<file path="config.mk">
export PLATFORM = ihp-sg13g2
export DESIGN_NAME = operand_fetch
export DESIGN_NICKNAME = d
export VERILOG_FILES = /design/src/rtl/operand_fetch.sv
export SDC_FILE = /design/constraint.sdc
export NUM_CORES = 1
export LEC_CHECK = 0
export BUFFER_PORTS_ARGS = -buffer_cell sg13g2_buf_4
export CORE_ASPECT_RATIO = 0.8
export CORE_MARGIN = 20
export CORE_UTILIZATION = 30
export CTS_BUF_LIST = sg13g2_buf_8 sg13g2_buf_16
export DETAILED_ROUTE_END_ITERATION = 10
export GPL_ROUTABILITY_DRIVEN = 0
export PLACE_DENSITY = 0.5
export SLEW_MARGIN = 10
export SYNTH_ARGS = -nofsm -noshare
export SYNTH_HDL_FRONTEND = slang
export SYNTH_SLANG_ARGS = --single-unit
</file>
<file path="constraint.sdc">
create_clock -name clk -period 2.7 [get_ports clk]
set_input_delay 0 -clock clk [delete_from_list [all_inputs] [get_ports clk]]
set_output_delay 0 -clock clk [all_outputs]
set_load 0.05 [all_outputs]
</file>
<file path="src/rtl/operand_fetch.sv">
`default_nettype none
// ============================================================================
//  Module   : operand_fetch
//  Purpose  : Operand-fetch stage sitting behind a 32x32 register file with
//             1-cycle synchronous read and no write-through. Drives the
//             regfile read addresses from decode, forwards writebacks that
//             the regfile read misses, holds operands while execute stalls
//             (keeping them coherent with later writebacks) and carries an
//             opaque payload alongside.
//  Ports    : clk, rst_n (sync, active low)
//             inValid/inReady/inRs1/inRs2/inPayload   - decode side
//             rdAddrA/rdAddrB/rdDataA/rdDataB         - regfile read ports
//             write/wrAddr/wrData                     - writeback snoop
//             flush                                   - pipeline flush
//             outValid/outReady/opA/opB/outPayload    - execute side
//  Revision : 1.0 - initial release
// ============================================================================
module operand_fetch #(
    parameter int XLEN      = 32,
    parameter int PAYLOAD_W = 64
) (
    input  logic                 clk,
    input  logic                 rst_n,
    input  logic                 inValid,
    output logic                 inReady,
    input  logic [4:0]           inRs1,
    input  logic [4:0]           inRs2,
    input  logic [PAYLOAD_W-1:0] inPayload,
    output logic [4:0]           rdAddrA,
    output logic [4:0]           rdAddrB,
    input  logic [XLEN-1:0]      rdDataA,
    input  logic [XLEN-1:0]      rdDataB,
    input  logic                 write,
    input  logic [4:0]           wrAddr,
    input  logic [XLEN-1:0]      wrData,
    input  logic                 flush,
    output logic                 outValid,
    input  logic                 outReady,
    output logic [XLEN-1:0]      opA,
    output logic [XLEN-1:0]      opB,
    output logic [PAYLOAD_W-1:0] outPayload
);

    typedef enum logic [1:0] {
        S_EMPTY = 2'd0,
        S_FRESH = 2'd1,
        S_HELD  = 2'd2
    } state_t;

    state_t                 state_q, state_d;
    logic [4:0]             rs1_q, rs1_d, rs2_q, rs2_d;
    logic [PAYLOAD_W-1:0]   payload_q, payload_d;
    logic                   fwdA_q, fwdA_d, fwdB_q, fwdB_d;
    logic [XLEN-1:0]        fwdDataA_q, fwdDataA_d, fwdDataB_q, fwdDataB_d;
    logic [XLEN-1:0]        heldA_q, heldA_d, heldB_q, heldB_d;

    logic                   w_eff;
    logic                   w_accept;
    logic [XLEN-1:0]        w_curA, w_curB;

    // The regfile samples these every edge; only accept edges are consumed.
    assign rdAddrA    = inRs1;
    assign rdAddrB    = inRs2;

    assign w_eff      = write && (wrAddr != 5'd0);
    assign inReady    = (state_q == S_EMPTY) || outReady;
    assign w_accept   = inValid && inReady;

    assign outValid   = (state_q != S_EMPTY);
    assign opA        = w_curA;
    assign opB        = w_curB;
    assign outPayload = payload_q;

    // Current operand values. In FRESH the regfile output is only correct if
    // no write to the same index landed on the accept edge (the regfile
    // returns pre-write data), hence the captured forward path.
    always_comb begin
        w_curA = '0;
        w_curB = '0;
        case (state_q)
            S_FRESH: begin
                w_curA = (rs1_q == 5'd0) ? '0 : (fwdA_q ? fwdDataA_q : rdDataA);
                w_curB = (rs2_q == 5'd0) ? '0 : (fwdB_q ? fwdDataB_q : rdDataB);
            end
            S_HELD: begin
                w_curA = heldA_q;
                w_curB = heldB_q;
            end
            default: begin
                w_curA = '0;
                w_curB = '0;
            end
        endcase
    end

    always_comb begin
        state_d    = state_q;
        rs1_d      = rs1_q;
        rs2_d      = rs2_q;
        payload_d  = payload_q;
        fwdA_d     = fwdA_q;
        fwdB_d     = fwdB_q;
        fwdDataA_d = fwdDataA_q;
        fwdDataB_d = fwdDataB_q;
        heldA_d    = heldA_q;
        heldB_d    = heldB_q;

        if (flush) begin
            state_d = S_EMPTY;
        end else if (w_accept) begin
            // Covers both an accept into EMPTY and a handoff+accept.
            state_d    = S_FRESH;
            rs1_d      = inRs1;
            rs2_d      = inRs2;
            payload_d  = inPayload;
            fwdA_d     = w_eff && (wrAddr == inRs1);
            fwdB_d     = w_eff && (wrAddr == inRs2);
            fwdDataA_d = wrData;
            fwdDataB_d = wrData;
        end else if (state_q != S_EMPTY) begin
            if (outReady) begin
                state_d = S_EMPTY;
            end else begin
                // Stall: latch what is visible now, unless a writeback to the
                // same register lands on this edge - the later write wins.
                state_d = S_HELD;
                heldA_d = (w_eff && (wrAddr == rs1_q) && (rs1_q != 5'd0)) ? wrData : w_curA;
                heldB_d = (w_eff && (wrAddr == rs2_q) && (rs2_q != 5'd0)) ? wrData : w_curB;
            end
        end
    end

    always_ff @(posedge clk) begin
        if (!rst_n) begin
            state_q    <= S_EMPTY;
            rs1_q      <= '0;
            rs2_q      <= '0;
            payload_q  <= '0;
            fwdA_q     <= 1'b0;
            fwdB_q     <= 1'b0;
            fwdDataA_q <= '0;
            fwdDataB_q <= '0;
            heldA_q    <= '0;
            heldB_q    <= '0;
        end else begin
            state_q    <= state_d;
            rs1_q      <= rs1_d;
            rs2_q      <= rs2_d;
            payload_q  <= payload_d;
            fwdA_q     <= fwdA_d;
            fwdB_q     <= fwdB_d;
            fwdDataA_q <= fwdDataA_d;
            fwdDataB_q <= fwdDataB_d;
            heldA_q    <= heldA_d;
            heldB_q    <= heldB_d;
        end
    end

endmodule
`default_nettype wire

</file>
==> flow_metrics.py, run 1 <==
metrics = {
    "status": {
        "outcome": "finished, violations left",
        "violations": "max-fanout violations",
    },
    "min_path": {
        "hold_path_class": "input port to flop",
        "hp-start": "rdDataA[30]",
    },
    "timing": {
        "worst_slew_pin_slew_ps": 657,
        "setup_slack_ps": 548,
        "timing.setup.tns_ps": 0,
        "slew_violations": 0,
        "grt_setup_unrepaired": "no",
        "fmax_mhz": 465,
        "setup_violations": 0,
        "drv_fanout": 1,
        "timing.slew.headroom": 0.738,
        "fin_skew_ps": 4.14,
        "fin_crit_sh": 0.797,
        "min_period_ps": 2150,
        "hold_viol": 0,
    },
    "placed_design": {
        "hpwl_um": 39700,
        "pre_cts_ws_ps": 1000,
        "placed_cell_area_um2": 23200,
        "io_buffer_count": 320,
    },
    "synth": {
        "syn_inst": 986,
        "seq_area_frac_synth": 0.481,
        "syn_area_um2": 17700,
        "ys_seq_elements": 174,
        "yosysWarningCount": 1,
        "synth.avg_cell_area_um2": 18.0,
        "synth_cell_types": 28,
    },
    "route": {
        "metal4_length_um": 562,
        "routed_via_density": 5.11,
        "vias": 8543,
        "wirelength_um": 49100,
        "drcViolationCount": 0,
        "first_pass_iters": 4,
        "wire_per_inst_um": 29.4,
        "metal2_length_um": 23700,
        "drt_iter0_drc": 339,
        "ant_nets": 0,
        "metal3_length_um": 24900,
    },
    "die": {
        "die_area_um2": 80200,
        "die_w_um": 312,
        "rows": 56,
        "design.portCount": 321,
        "design.core.area_um2": 57400,
        "taps": 0,
        "die_h_um": 257,
        "start_util": 0.309,
    },
    "worst_setup_path": {
        "worstPathRequired_ps": 2960,
        "worstPathArrival_ps": 2410,
        "r2r-start": "state_q[0]",
        "startpoint": "state_q[0]",
        "critPathLaunchType": "flop",
        "crit_type": "flop to flop",
        "endpoint_kind": "flop",
        "path_max_fanout": 8,
    },
    "layout": {
        "regArea_um2": 8520,
        "layout.nets": 1840,
        "final_area_um2": 26700,
        "multi_input_area_um2": 7610,
        "fillCellCount": 3393,
        "drive_gt1_frac": 0.227,
        "area_delta_synth_final_pct": 50.6,
        "diodes": 0,
    },
    "power": {
        "ir_drop_v": 0.00935,
        "powerDensity_nw_per_um2": 267,
        "p_leak_nw": 2140,
    },
    "global_routing": {
        "grt_pass1_vias": 9628,
        "grt_use_total": 0.0804,
        "grt_pass1_wl_um": 72700,
        "grt_max_degree": 17,
        "grt_overflow_total": 0,
        "antenna_found_initial": 0,
    },
    "clock_tree": {
        "postCtsSetupBuffers": 0,
        "cts_tree": "done",
        "clockBufferDepth": 3,
        "root_buffer": "buf_8",
        "numCtsBuffers": 49,
        "cts_resized": 0,
        "worstSkewPairLatency_ps": 380,
        "cts.sinks": 174,
        "h-tree-depth": 5,
        "path_clk_slew_ps": 30,
    },
    "job": {
        "maxCapViolations": 0,
    },
}
-- kinds of logic (layout without fill, tap and decap cells) --
family / count (synthesis) / in the layout / synth area share
buffers and inverters: 159 / 671 / 0.0889
flip-flops: 174 / 174 / 0.481
other: 1 / 174 / 0.000410
multiplexers: 170 / 170 / 0.174
AO/OA/AOI/OAI: 133 / 133 / 0.0745
XOR/XNOR: 20 / 20 / 0.0164
AND/OR/NAND/NOR: 329 / 329 / 0.165
-- sequential cells by signal, indices dropped and copies added (netlist names) --
| signal | cells |
|---|---|
| rs2_q | 5 |
| rs1_q | 5 |
| outPayload | 64 |
| fwdB_q | 1 |
| heldB_q | 32 |
| fwdA_q | 1 |
| state_q | 2 |
| fwdDataB_q | 32 |
| heldA_q | 32 |
-- worst max-delay path: stages (launching register included) --
cell and delay [ps]:
dfrbpq_1 220, nor2_1 90, or4_1 220, dlygate4sd3_1 420
inv_2 50, nand2b_2 100, buf_1 220, buf_1 210
o21ai_1 120, dlygate4sd3_1 390
-- layer usage --
layer,GRT usage,vias to the layer above,share of wire
Metal1,-,4641,-
Metal2,0.175,3820,0.48
Metal3,0.148,82,0.51
Metal4,0,0,0.011
Metal5,0,-,0
-- per-stage QoR --
stage,std cells,util,power [mW],hold WS (ps)
after floorplan,1159,-,4.06,127
after global placement,1489,0.404,4.39,169
after detailed placement,1489,0.404,4.39,170
after CTS,1670,0.465,7.17,0.362
after global routing,1671,0.465,7.36,15.2
final,1671,0.465,7.12,23.8
-- where the power goes --
part	internal, mW	total, mW	switching (mW)
Sequential	3.59	3.62	0.0352
Combinational	0.445	0.843	0.397
Clock	1.77	2.66	0.881
Total	5.81	7.12	1.31
-- worst paths after layout --
kind                       to  slack, ps  cells after the start
setup / recovery  heldA_q[19]        550                      9
hold / removal    heldA_q[30]         20                      5
setup reg to reg  heldA_q[19]        550                      9
hold reg to reg   heldB_q[27]        340                      2
-- area by class of cell --
type                            count  share of cell area
Sequential cell                   174               0.319
Multi-Input combinational cell    652               0.285
Timing Repair Buffer              539               0.274
Clock buffer                       49              0.0563
Tie cell                          174              0.0473
Inverter                           69              0.0146
Clock inverter                     14             0.00285
-- cells in the final DEF, fill, tap and decap left out, types with 2 or more instances in the layout --
cell type / count
buf_4: 320
dfrbpq_1: 174
tiehi: 174
mux2_1: 170
and2_1: 170
dlygate4sd3_1: 119
buf_1: 95
inv_1: 81
nand3_1: 68
nand2_1: 68
o21ai_1: 65
a22oi_1: 64
buf_8: 33
xnor2_1: 16
buf_16: 16
nor3_1: 5
buf_2: 5
nor2_1: 4
a21oi_1: 4
xor2_1: 4
nand3b_1: 3
nor4_1: 2
nor2b_1: 2
or4_1: 2
nand2b_2: 2
nor4_2: 2
-- timing repair --
action                                 4_1_cts  5_1_grt
endpoints found under the hold margin      174        1
setup endpoints to repair                    0        0
hold buffers                               118        1
-- Yosys cell counts, drive strengths merged --
cell type / instances / area share
dfrbpq: 174 / 0.48
and2: 170 / 0.087
mux2: 170 / 0.17
buf: 90 / 0.067
inv: 69 / 0.022
nand2: 68 / 0.028
nand3: 68 / 0.035
o21ai: 65 / 0.033
a22oi: 64 / 0.039
xnor2: 16 / 0.013
nor3: 5 / 0.0026
a21oi: 4 / 0.0020
nor2: 4 / 0.0016
nor4: 4 / 0.0037
xor2: 4 / 0.0033
nand2b: 3 / 0.0022
nand3b: 3 / 0.0022
nor2b: 2 / 0.0010
or4: 2 / 0.0016
tiehi: 1 / 0.00041
Note: power is estimated with default switching activity, not from simulation.
==> run 2, diff against run 1 <==
==> constraint.sdc (replaced) <==
create_clock -name clk -period 2 [get_ports clk]
set_input_delay 0 -clock clk [delete_from_list [all_inputs] [get_ports clk]]
set_output_delay 0 -clock clk [all_outputs]
set_load 0.05 [all_outputs]
==> flow_metrics.py, run 2 (synthesized netlist as in run 1, its figures left out) <==
metrics = {
    "clock_tree": {
        "path_clk_slew_ps": 30,
        "h-tree-depth": 5,
        "worstSkewPairLatency_ps": 380,
        "root_buffer": "buf_8",
        "numCtsBuffers": 49,
        "cts.sinks": 174,
        "clockBufferDepth": 3,
        "cts_tree": "done",
    },
    "die": {
        "start_util": 0.309,
        "rows": 56,
        "die_area_um2": 80200,
        "die_h_um": 257,
        "design.portCount": 321,
        "die_w_um": 312,
        "design.core.area_um2": 57400,
        "taps": 0,
    },
    "timing": {
        "setup_slack_ps": 156,
        "drv_fanout": 1,
        "timing.slew.headroom": 0.874,
        "grt_setup_unrepaired": "no",
        "min_period_ps": 1840,
        "hold_viol": 0,
        "fin_skew_ps": 5.38,
        "setup_violations": 0,
        "fin_crit_sh": 0.922,
        "worst_slew_pin_slew_ps": 316,
        "fmax_mhz": 542,
        "timing.setup.tns_ps": 0,
        "slew_violations": 0,
        "hold_ws_ps": 23.7,
    },
    "power": {
        "powerDensity_nw_per_um2": 358,
        "power_mw": 9.65,
        "p_sw_frac": 0.186,
        "pwr-share-comb": 0.120,
        "p_clk_frac": 0.373,
        "power_switching_mw": 1.79,
        "seqPwrFrac": 0.507,
        "p_leak_nw": 2120,
        "ir_drop_v": 0.00619,
        "intPower_mw": 7.85,
    },
    "layout": {
        "final_common_cell": "buf_4",
        "drive_gt1_frac": 0.233,
        "largest_reg_flops": 64,
        "diodes": 0,
        "final_cell_mix": "buf_4, dfrbpq_1, tiehi",
        "regArea_um2": 8520,
        "multi_input_area_um2": 7620,
        "fillCellCount": 3411,
        "area_delta_synth_final_pct": 52.1,
        "layout.nets": 1859,
        "final_util": 0.470,
    },
    "min_path": {
        "hold_path_class": "input port to flop",
        "hp-start": "rdDataA[26]",
    },
    "status": {
        "outcome": "finished, violations left",
        "violations": "max-fanout violations",
    },
    "placed_design": {
        "io_buffer_count": 320,
        "pre_cts_ws_ps": 454,
        "hpwl_um": 40000,
    },
    "route": {
        "first_pass_iters": 4,
        "wirelength_um": 50100,
        "drcViolationCount": 0,
        "vias": 8626,
        "ant_nets": 0,
        "drt_iter0_drc": 278,
        "routed_via_density": 5.10,
        "wire_per_inst_um": 29.6,
    },
    "worst_setup_path": {
        "path_max_fanout": 7,
        "critPathLaunchType": "flop",
        "startpoint": "state_q[0]",
        "endpoint_kind": "flop",
        "r2r-start": "state_q[0]",
        "worstPathRequired_ps": 2260,
        "crit_type": "flop to flop",
        "worstPathArrival_ps": 2100,
    },
    "global_routing": {
        "metal4_usage": 0,
        "grtUsagemetal3": 0.152,
        "top_usage_layer": "Metal2",
        "antenna_found_initial": 0,
        "use_metal2": 0.177,
        "grt_overflow_total": 0,
        "grt_pass1_vias": 9912,
        "grt_pass1_wl_um": 74100,
        "grt_use_total": 0.0818,
        "grt_max_degree": 17,
    },
    "job": {
        "maxCapViolations": 0,
    },
}
run 2: cell count changes in the layout (fill, tap and decap cells not counted), sizes merged:
cell / before / now
buf: 469 / 482
dlygate4sd3: 119 / 125
run 2: area by class of cell:
cell class / count / share of cell area
Sequential cell: 174 / 0.316
Inverter: 69 / 0.0145
Clock inverter: 14 / 0.00283
Multi-Input combinational cell: 652 / 0.283
Clock buffer: 49 / 0.0558
Timing Repair Buffer: 558 / 0.281
Tie cell: 174 / 0.0468
run 2: worst max-delay path: stages (launching register included):
cell	delay, ps
dfrbpq_1	230
nor2_1	90
or4_1	240
nor4_2	190
buf_1	210
buf_1	220
a22oi_1	100
o21ai_1	50
dlygate4sd3_1	390
run 2: repair_timing:
item	CTS	global route
hold buffers	125	0
endpoints found under the setup margin	0	5
hold endpoints to repair	174	0
setup buffers	0	0
resized for setup	0	2
run 2: power groups by stage:
| stage | combinational, mW | clock [mW] | sequential [mW] |
|---|---|---|---|
| finish | 1.15 | 3.60 | 4.89 |
| detailed placement | 1.01 | 0 | 4.93 |
| CTS | 1.16 | 3.67 | 4.89 |
| global route | 1.24 | 3.83 | 4.90 |
| global placement | 1.01 | 0 | 4.93 |
| floorplan | 0.475 | 0 | 5.01 |
run 2: routing by layer:
layer / part of all wire / routed length (µm)
Metal5: 0 / 0
Metal4: 0.0058 / 292
Metal3: 0.51 / 25500
Metal2: 0.48 / 24300
run 2: stage by stage:
step / instances / area (µm²)
global placement: 1502 / 23300
detailed placement: 1502 / 23300
floorplan: 1159 / 19000
CTS: 1690 / 26900
finish: 1690 / 27000
global route: 1690 / 27000
run 2: worst paths after layout:
path         depth (start not counted)     endpoint  slack (ps)
max                                  8  heldA_q[25]         160
min                                  5  heldA_q[26]          20
max reg2reg                          8  heldA_q[25]         160
min reg2reg                          2  heldB_q[16]         340
